File: src/rtl/serial_word_tx.sv
// serial_word_tx
//   Serialises a WIDTH-bit word LSB first.
//   The word is sent either unchanged or as its two's complement.
//   The two's complement is formed serially: bits up to and including the
//   first 1 pass through unchanged, and every later bit is inverted.
//
// Optional feature (macro SER_TX_PARITY_EN):
//   Appends one even-parity bit after the data bits.
//   The parity bit is the XOR of the transmitted bits, after negation.
//
// Parameter:
//   WIDTH       data bits per word (>= 2)
//
// Ports:
//   clk         system clock, rising edge
//   reset       synchronous active-high reset
//   data_in     word to send; bit 0 goes first
//   neg         1 = send the two's complement of data_in
//   load_valid  data_in/neg offered this cycle
//   load_ready  block accepts a word this cycle
//   out_bit     serial data, registered
//   out_valid   out_bit carries a frame bit, registered
//   first_bit   first bit of a frame, registered
//   last_bit    final bit of a frame, registered
module serial_word_tx #(
  parameter int WIDTH = 6
) (
  input  logic             clk,
  input  logic             reset,
  input  logic [WIDTH-1:0] data_in,
  input  logic             neg,
  input  logic             load_valid,
  output logic             load_ready,
  output logic             out_bit,
  output logic             out_valid,
  output logic             first_bit,
  output logic             last_bit
);

`ifdef SER_TX_PARITY_EN
  typedef enum logic [1:0] {IDLE, COPY, INVERT, PARITY} state_t;
`else
  typedef enum logic [1:0] {IDLE, COPY, INVERT} state_t;
`endif

  localparam int CW = $clog2(WIDTH + 1);
  localparam logic [CW-1:0] LAST_CNT    = CW'(WIDTH);
  localparam logic [CW-1:0] LAST_CNT_M1 = CW'(WIDTH - 1);

  state_t           state;
  logic [WIDTH-1:0] sh;        // bits not yet sent, next one in sh[0]
  logic [CW-1:0]    cnt;       // data bits already placed on out_bit
  logic             neg_f;     // mode flag captured with the word
  logic             par;       // running XOR of transmitted data bits
  logic             accept;
  logic             data_bit;

  // Transmit a word as-is in COPY, or with inverted bits in INVERT
  function automatic logic tx_bit(input logic raw, input logic inv);
    return raw ^ inv;
  endfunction

  // last_bit is high exactly in the final frame bit cycle, so it also marks
  // the back-to-back load window
  assign load_ready = !reset && ((state == IDLE) || last_bit);
  assign accept     = load_valid && load_ready;
  assign data_bit   = tx_bit(sh[0], state == INVERT);

  always_ff @(posedge clk) begin
    if (reset) begin
      state     <= IDLE;
      sh        <= '0;
      cnt       <= '0;
      neg_f     <= 1'b0;
      par       <= 1'b0;
      out_bit   <= 1'b0;
      out_valid <= 1'b0;
      first_bit <= 1'b0;
      last_bit  <= 1'b0;
    end else if (accept) begin
      // Bit 0 is always sent unchanged.
      // If it is already the first 1 of a negated word, invert from bit 1.
      out_bit   <= data_in[0];
      out_valid <= 1'b1;
      first_bit <= 1'b1;
      last_bit  <= 1'b0;
      sh        <= data_in >> 1;
      neg_f     <= neg;
      par       <= data_in[0];
      cnt       <= CW'(1);
      state     <= (neg && data_in[0]) ? INVERT : COPY;
    end else begin
      first_bit <= 1'b0;
      case (state)
        COPY, INVERT: begin
          if (cnt != LAST_CNT) begin
            out_bit   <= data_bit;
            out_valid <= 1'b1;
            par       <= par ^ data_bit;
            sh        <= sh >> 1;
            cnt       <= cnt + CW'(1);
`ifdef SER_TX_PARITY_EN
            last_bit  <= 1'b0;
`else
            last_bit  <= (cnt == LAST_CNT_M1);
`endif
            // The first 1 of a negated word passes unchanged.
            // Every bit after it is inverted.
            if ((state == COPY) && neg_f && sh[0])
              state <= INVERT;
          end else begin
`ifdef SER_TX_PARITY_EN
            out_bit   <= par;
            out_valid <= 1'b1;
            last_bit  <= 1'b1;
            state     <= PARITY;
`else
            out_bit   <= 1'b0;
            out_valid <= 1'b0;
            last_bit  <= 1'b0;
            state     <= IDLE;
`endif
          end
        end
`ifdef SER_TX_PARITY_EN
        PARITY: begin
          out_bit   <= 1'b0;
          out_valid <= 1'b0;
          last_bit  <= 1'b0;
          state     <= IDLE;
        end
`endif
        default: begin
          out_bit   <= 1'b0;
          out_valid <= 1'b0;
          last_bit  <= 1'b0;
          state     <= IDLE;
        end
      endcase
    end
  end

endmodule

File: config.mk
export PLATFORM = ihp-sg13g2
export DESIGN_NAME = serial_word_tx
export DESIGN_NICKNAME = d
export VERILOG_FILES = /design/src/rtl/serial_word_tx.sv
export SDC_FILE = /design/constraint.sdc
export NUM_CORES = 1
export LEC_CHECK = 0
export BUFFER_PORTS_ARGS = -buffer_cell sg13g2_buf_4
export CORE_AREA = 25 25 88 91
export CTS_BUF_LIST = sg13g2_buf_8 sg13g2_buf_16
export DETAILED_ROUTE_END_ITERATION = 10
export DIE_AREA = 0 0 113 116
export SYNTH_ARGS = -nofsm -noshare
export SYNTH_HDL_FRONTEND = slang
export SYNTH_SLANG_ARGS = --single-unit
File: constraint.sdc
create_clock -name clk -period 1.27 [get_ports clk]
set_clock_uncertainty 0.15 [all_clocks]
set_input_delay 0.127 -clock clk [delete_from_list [all_inputs] [get_ports clk]]
set_output_delay 0.127 -clock clk [all_outputs]
set_load 0.005 [all_outputs]
# After elaboration in Yosys (flattened, before gate mapping)
# Index checks and enable logic that the tools add are counted.
[op_classes]
add_sub_neg = 1
reduce_logical = 15
n_mux = 18
n_eq_ne = 5
bitwise_logic = 3
[ops]
columns = ["cell", "count"]
rows = [
  ["5-bit 2-to-1 mux", 3],
  ["1-bit 2-to-1 mux", 10],
  ["2-bit 2-to-1 mux", 5],
  ["1-bit logical AND", 5],
  ["4-bit inequality test, second input constant", 1],
  ["2-bit AND reduction", 2],
  ["2-bit nonzero test", 2],
  ["2-bit OR reduction", 2],
  ["4-bit OR reduction", 1],
  ["3-bit by 1-bit adder with 3-bit output, second input constant", 1],
  ["3-bit == test, second input constant", 1],
  ["3-bit inequality test, second input constant", 1],
  ["2-bit by 1-bit == test with 1-bit output, second input constant", 1],
  ["2-bit == test, second input constant", 1],
  ["2-bit zero test", 1],
  ["1-bit inverter", 2],
  ["1-bit zero test", 1],
  ["1-bit logical OR", 1],
  ["1-bit XOR", 1],
]
[totals]
word_cells = 51
inputBits = 10
reg_bits = 15
out_inout_bits = 5

# Longest topological paths before layout
# Gate-level depths: netlist (run 1).
[logic_depth]
ltp_word = 7
mapped_depth = 6
ltp_nobuf = 6

# Least setup slack after synthesis (run 1)
# No wires, ideal clock.
[synth_timing]
path_type = "register -> register"
from = "reg state[1]"
to = "reg sh[1]"
n_path_buf = 1
synth_period_minus_slack_ps = 1008
t_required_ps = 997
path_slack_ps = 262
setup_time_ps = 123
arrival_time_ps = 735
path_stages_with_launch = 7
cell_sequence = "dfrbpq_1 or2_1 a21oi_2 nand2_2 buf_4 o21ai_1 a21oi_1"
[synth_between]
elab_chain_cells = 6
word_cells_on_any_way = 11
cone_classes = "2 x eq/ne; 1 x mux; 8 x reduce/logical"
[synth_rtl]
columns = ["item", "line_no", "source"]
rows = [
  ["from (decl)", "50", "state_t state;"],
  ["from (signal assigned)", "91", "state <= (neg && data_in[0]) ? INVERT : COPY;"],
  ["2-bit zero test (*)", "65", "assign load_ready = !reset && ((state == IDLE) || last_bit);"],
  ["1-bit logical OR (*)", "65", ""],
  ["1-bit logical AND (*)", "65", ""],
  ["net load_ready", "33", "output logic load_ready,"],
  ["1-bit logical AND (*)", "66", "assign accept = load_valid && load_ready;"],
  ["2-bit nonzero test (no source line)", "n/a", ""],
  ["2-bit AND reduction (no source line)", "n/a", ""],
  ["to (signal assigned)", "87", "sh <= data_in >> 1;"],
  ["to (signal assigned)", "100", "sh <= sh >> 1;"],
  ["to (decl)", "51", "logic [WIDTH-1:0] sh;"],
]
# Mark *: on every way through the listed nets, which the timed path passes. The rest lies on a longest branch.
# A chain may end at the register's enable or synchronous reset.

# Final worst setup path (run 1)
[layout_timing]
from = "reg state[1]"
to = "reg sh[2]"
[layout_between]
elab_chain_cells = 6
word_cells_on_any_way = 11
cone_classes = "2 x eq/ne; 1 x mux; 8 x reduce/logical"
[layout_rtl]
columns = ["item", "line_no"]
rows = [
  ["2-bit zero test", "65"],
  ["1-bit logical OR", "65"],
  ["1-bit logical AND", "65"],
  ["1-bit logical AND", "66"],
  ["2-bit nonzero test (no source line)", "n/a"],
  ["2-bit AND reduction (no source line)", "n/a"],
]
# Several ways; a longest one is shown, not always the timed one.

==> flow_summary.json, run 1 <==
{
  "status": "finished, final reports clean",
  "clockBufferDepth": 2,
  "critPathMaxFanout": 7,
  "grtUsageTotal_pct": 2.83,
  "cp_slowest_stage_delay_ps": 200,
  "finalCritPeriodShare_pct": 93.3,
  "pre_cts_slack_ps": 97.6,
  "max_slew_margin_pct": 94.3,
  "yosysUniqueCellTypes": 26,
  "worst_slack_ps": 85.2,
  "start_util_pct": 33.0,
  "slowest_stage": "dfrbpq_1",
  "die_h_um": 116,
  "tightest_slew_ps": 142,
  "post_drt_wl_per_cell_um": 20.2,
  "cts_resized": 0,
  "drt_iter0_drc": 27,
  "drv_cap": 0,
  "num_io_pins": 15,
  "crit_type": "register to register",
  "grt_pass1_vias": 608,
  "power_uw": 1290,
  "register_area_um2": 735,
  "nets": 124,
  "ys_seq_area_share_pct": 55.6,
  "cp_data_required_time_ps": 1130,
  "grt_antenna_before_repair": 0,
  "static-leakage-power_uw": 0.151,
  "clock_latency_ps": 140,
  "grt_pass1_wl_um": 3780,
  "worstSetupEndpointType": "register",
  "taps": 0,
  "drc": 0,
  "setup_viol": 0,
  "syn_area_um2": 1320,
  "io_buffers": 14,
  "dr.pass1.iters": 4,
  "drive_above_1_share_pct": 21.2,
  "fin_util_pct": 44.3,
  "synth_ff_type": "dfrbpq_1",
  "hold_viol": 0,
  "arrival_ps": 1040,
  "crit_family": "compound AO/OA/AOI/OAI gates",
  "syn_to_final_growth_pct": 34.2,
  "root_buffer": "buf_8",
  "grt_overflow": 0,
  "synth-xor-area-share_pct": 4.39,
  "rsz0062_at_grt": "no",
  "fillCellCount": 247,
  "fin_crit_ps": 1180,
  "start_kind": "register",
  "synth_compound_area_share_pct": 15.2,
  "multiInputGateArea_um2": 515,
  "htree_num_levels": 2,
  "rows": 17,
  "min_path_type": "primary input to register",
  "synth_warnings": 1,
  "hpwl_um": 1790,
  "ys_ff_latch": 15,
  "fmax_mhz": 844,
  "path_cells": "or2_1 -> a21oi_2 -> nand2_2 -> buf_1 -> o21ai_1 -> a21oi_1",
  "syn_area_per_cell_um2": 17.6,
  "cts_buffers": 5,
  "setup_tns_ps": 0,
  "dieArea_um2": 13100,
  "grt_max_degree": 9,
  "synth_comb_area_leader": "simple AND/OR/NAND/NOR gates",
  "netlist_instances": 75,
  "clock_sinks": 15,
  "vias_per_cell": 5.10,
  "core-area_um2": 4010,
  "die_w_um": 113,
  "n_antenna_cell": 0,
  "final_cell_mix": "15 x dfrbpq_1, 15 x tiehi, 14 x buf_4, 10 x o21ai_1, 8 x nand2_1",
  "wirelength_um": 2290,
  "peakVddDrop_v": 0.00250,
  "route.vias.total": 576,
  "p_per_area_nw_per_um2": 725,
  "yosys.area_share.simple_pct": 18.0,
  "synth.area.mux_share_pct": 1.37,
  "clk_pin_slew_ps": 20,
  "ant_nets": 0,
  "place.gp.congestion": 0.481,
  "critPathBufInv": 1,
  "drv_fanout": 0,
  "holdWs_ps": 7.84,
  "cts_tree": "built",
  "slew_violations": 0
}
cells in the mapped netlist (2+ instances only):
| cell type | instances | area, um^2 |
|---|---|---|
| nand3_1 | 3 | 27.2 |
| a21oi_1 | 6 | 54.4 |
| o21ai_1 | 10 | 90.7 |
| or2_1 | 3 | 27.2 |
| nor3_1 | 2 | 18.1 |
| nor4_1 | 2 | 21.8 |
| and2_1 | 2 | 18.1 |
| nor2_1 | 2 | 14.5 |
| buf_4 | 2 | 29.0 |
| a221oi_1 | 2 | 29.0 |
| dfrbpq_1 | 15 | 735 |
| nand2b_1 | 2 | 18.1 |
| nand2_1 | 8 | 58.1 |
| inv_1 | 2 | 10.9 |
| xor2_1 | 3 | 43.5 |
sequential cells by signal, indices dropped and copies added (netlist names):
register and flops:
out_valid 1, neg_f 1, first_bit 1, last_bit 1, sh 5, out_bit 1, state 2, cnt 3
kinds of logic (layout without fill, tap and decap cells):
group | after synthesis | count (layout)
AND/OR/NAND/NOR | 27 | 27
AO/OA/AOI/OAI | 20 | 20
flip-flops | 15 | 15
buffers and inverters | 7 | 31
XOR/XNOR | 4 | 4
other | 1 | 15
multiplexers | 1 | 1
routing by layer:
layer	part of all wire [%]	wire, um	vias to the layer above	track usage, %
Metal3	43	976	2	4.14
Metal4	0.57	13	0	0
Metal2	57	1300	240	7.49
Metal1	-	-	334	-
Metal5	0	0	-	0
through the flow:
step	cells	instance area (um^2)
after floorplan	89	1420
after global placement	105	1630
after detailed placement	105	1630
after CTS	112	1770
after global routing	113	1770
final	113	1770
final timing paths:
check             depth (start not counted)  endpoint  slack [ps]  startpoint
setup / recovery                          6     sh[2]          90    state[1]
hold / removal                            3     neg_f           8         neg
setup reg to reg                          6     sh[2]          90    state[1]
hold reg to reg                           2     neg_f         150       neg_f
what timing repair did:
item | 4_1_cts | 5_1_grt
hold endpoints to repair | 2 | 0
setup buffers | 0 | 1
hold buffers | 1 | 0
endpoints found under the setup margin | 0 | 2
worst reg2reg max path: stages (launching register included):
cell and delay [ps]:
dfrbpq_1 200, or2_1 130, a21oi_2 110, nand2_2 140, buf_1 160, o21ai_1 120, a21oi_1 50
power by group:
group	total, uW	switching (uW)	internal (uW)
clock network	419	128	291
registers	717	19.1	698
logic	150	75.5	74.8
total	1290	223	1060
area by class of cell:
class                   count  share of cell area [%]
inverters                   4                    1.64
clock inverters             1                   0.307
repair buffers             21                    14.8
clock buffers               5                    6.65
tie cells                  15                    6.13
flip-flops and latches     15                    41.4
multi-input cells          52                    29.0
Power figures use the tool's default switching activity.
==> run 2: changes to the inputs <==
--- a/config.mk
+++ b/config.mk
@@ -5,6 +5,7 @@
 export SDC_FILE = /design/constraint.sdc
 export NUM_CORES = 1
 export LEC_CHECK = 0
+export ABC_AREA = 1
 export BUFFER_PORTS_ARGS = -buffer_cell sg13g2_buf_4
 export CORE_AREA = 25 25 88 91
 export CTS_BUF_LIST = sg13g2_buf_8 sg13g2_buf_16
==> flow_summary.json, run 2 <==
{
  "metal3_usage_pct": 4.45,
  "root_buffer": "buf_8",
  "gr-usage-metal4_pct": 0,
  "taps": 0,
  "nets": 143,
  "grt_pass1_wl_um": 4180,
  "final_cell_mix": "22 x nand2_1, 15 x dfrbpq_1, 15 x tiehi, 14 x buf_4",
  "hpwl_um": 2080,
  "finalCritPeriodShare_pct": 91.9,
  "cp_data_required_time_ps": 1140,
  "io_buffers": 14,
  "static-leakage-power_uw": 0.141,
  "metal2_usage_pct": 7.91,
  "ant_nets": 0,
  "place.gp.congestion": 0.497,
  "n_antenna_cell": 0,
  "clk_pin_slew_ps": 20,
  "hold_buffers": 0,
  "fin_util_pct": 46.2,
  "syn_to_final_growth_pct": 31.9,
  "synth_compound_area_share_pct": 3.74,
  "metal3_wirelength_um": 997,
  "cts_tree": "built",
  "clock_sinks": 15,
  "peakVddDrop_v": 0.00314,
  "synth_comb_area_leader": "simple AND/OR/NAND/NOR gates",
  "netlist_top_cells_count": "22 x nand2_1, 15 x dfrbpq_1, 9 x nand3_1, 8 x inv_1, 8 x nor2b_1",
  "dieArea_um2": 13100,
  "drt_iter0_drc": 58,
  "ys_seq_area_share_pct": 52.3,
  "grt_antenna_before_repair": 0,
  "start_kind": "register",
  "yosysUniqueCellTypes": 20,
  "cts_post_setup_buffers_inserted": 0,
  "drv_fanout": 0,
  "grt_max_degree": 9,
  "arrival_ps": 1030,
  "post_drt_wl_per_cell_um": 18.9,
  "yosysMostFrequentCell": "nand2_1",
  "instances_no_fill": 132,
  "synth_top_area_share_pct": 52.3,
  "tightest_slew_ps": 160,
  "wl_metal4_um": 33,
  "drv_cap": 0,
  "rows": 17,
  "htree_num_levels": 2,
  "ys_ff_latch": 15,
  "final_common_cell": "nand2_1",
  "rsz0062_at_grt": "no",
  "largest_reg_flops": 5,
  "yosysTopAreaCell": "dfrbpq_1",
  "yosys.area_share.simple_pct": 37.2,
  "fillCellCount": 255,
  "grt_pass1_vias": 702,
  "synth-xor-area-share_pct": 1.03,
  "clockBufferDepth": 2,
  "grt_overflow": 0,
  "dpl.cell_count": 125,
  "syn_area_per_cell_um2": 14.8,
  "setup_viol": 0,
  "synth.area.mux_share_pct": 0,
  "multiInputGateArea_um2": 590,
  "start_util_pct": 35.1,
  "clock_latency_ps": 140,
  "fmax_mhz": 857,
  "netlist_instances": 95,
  "num_io_pins": 15,
  "fin_crit_ps": 1170,
  "min_path_type": "primary input to register",
  "synth.area.top_cells": "dfrbpq_1 52%, nand2_1 11%, nand3_1 5.8%",
  "register_area_um2": 735,
  "drc": 0,
  "max_slew_margin_pct": 93.6,
  "status": "finished, final reports clean",
  "cts_resized": 0,
  "largestRegisters": "sh (5), cnt (3), state (2)",
  "cts_buffers": 5,
  "dr.pass1.iters": 4,
  "route.vias.total": 657,
  "die_w_um": 113,
  "synth_warnings": 1,
  "grt.busiest_layer": "Metal2",
  "syn_area_um2": 1410,
  "core-area_um2": 4010,
  "wl_metal2_um": 1460,
  "crit_type": "register to register",
  "slew_violations": 0,
  "max_flop_register": "sh",
  "vias_per_cell": 4.98,
  "hold_viol": 0,
  "grtUsageTotal_pct": 3.01,
  "synth_ff_type": "dfrbpq_1",
  "worstSetupEndpointType": "register",
  "setup_tns_ps": 0,
  "p_per_area_nw_per_um2": 691,
  "die_h_um": 116,
  "wirelength_um": 2490,
  "critPathMaxFanout": 8,
  "drive_above_1_share_pct": 23.5
}
[run 2: changes by cell type in the layout (fill, tap and decap cells not counted), sizes merged, moves of 2 or more]
| cell | previous run | this run |
|---|---|---|
| or2 | 3 | 0 |
| inv | 5 | 12 |
| a21oi | 7 | 3 |
| buf | 25 | 23 |
| nand2b | 2 | 0 |
| nor3 | 2 | 7 |
| nand2 | 9 | 25 |
| nor2 | 3 | 10 |
| xor2 | 3 | 0 |
| nor4 | 2 | 0 |
| nor2b | 0 | 9 |
| a221oi | 2 | 0 |
| o21ai | 10 | 1 |
| nand3 | 3 | 9 |
[run 2: kinds of logic after synthesis]
group                  Yosys count
flip-flops                      15
AND/OR/NAND/NOR                 61
XOR/XNOR                         1
buffers and inverters           12
AO/OA/AOI/OAI                    5
other                            1
[run 2: critical path, cell delays in order, from the launching register on]
cell and delay, ps:
dfrbpq_1 210, inv_2 50, nand2_2 60, nand2_2 60, inv_2 30, nor2b_2 130, nand2_1 120, nor2_2 90
nand3_1 90, nand2_1 50
[run 2: area by class of cell]
type                       count  share of cell area [%]
tie                           15                    5.87
timing repair buffer          18                    12.5
sequential                    15                    39.6
clock buffer                   5                    6.36
inverter                      11                    3.52
clock inverter                 1                   0.294
multi-input combinational     67                    31.8
[run 2: through the flow]
stage | hold slack, ps | instance area, um^2 | total power [uW] | worst slack, ps
6_report | 14.0 | 1850 | 1280 | 103
5_1_grt | 18.1 | 1850 | 1340 | 4.85
4_1_cts | 10.0 | 1850 | 1290 | 66.7
3_5_place_dp | 154 | 1720 | 863 | 82.9
3_3_place_gp | 146 | 1720 | 861 | 63.8
2_1_floorplan | 29.7 | 1510 | 803 | 256
[run 2: power by group]
part,switching [uW],internal (uW),total [uW]
combinational,86.5,66.2,153
sequential,16.0,690,706
clock,131,291,422
total,234,1050,1280
[run 2: final timing paths]
kind | start | endpoint | slack (ps) | depth (start not counted)
setup / recovery | state[0] | state[0] | 100 | 9
hold reg to reg | neg_f | neg_f | 170 | 2
hold / removal | reset | sh[4] | 10 | 2
setup reg to reg | state[0] | state[0] | 100 | 9
[run 2: metal layers]
| metal | vias to the layer above | part of all wire, % |
|---|---|---|
| Metal1 | 372 | - |
| Metal2 | 278 | 59 |
| Metal3 | 7 | 40 |
| Metal4 | 0 | 1.3 |
| Metal5 | - | 0 |
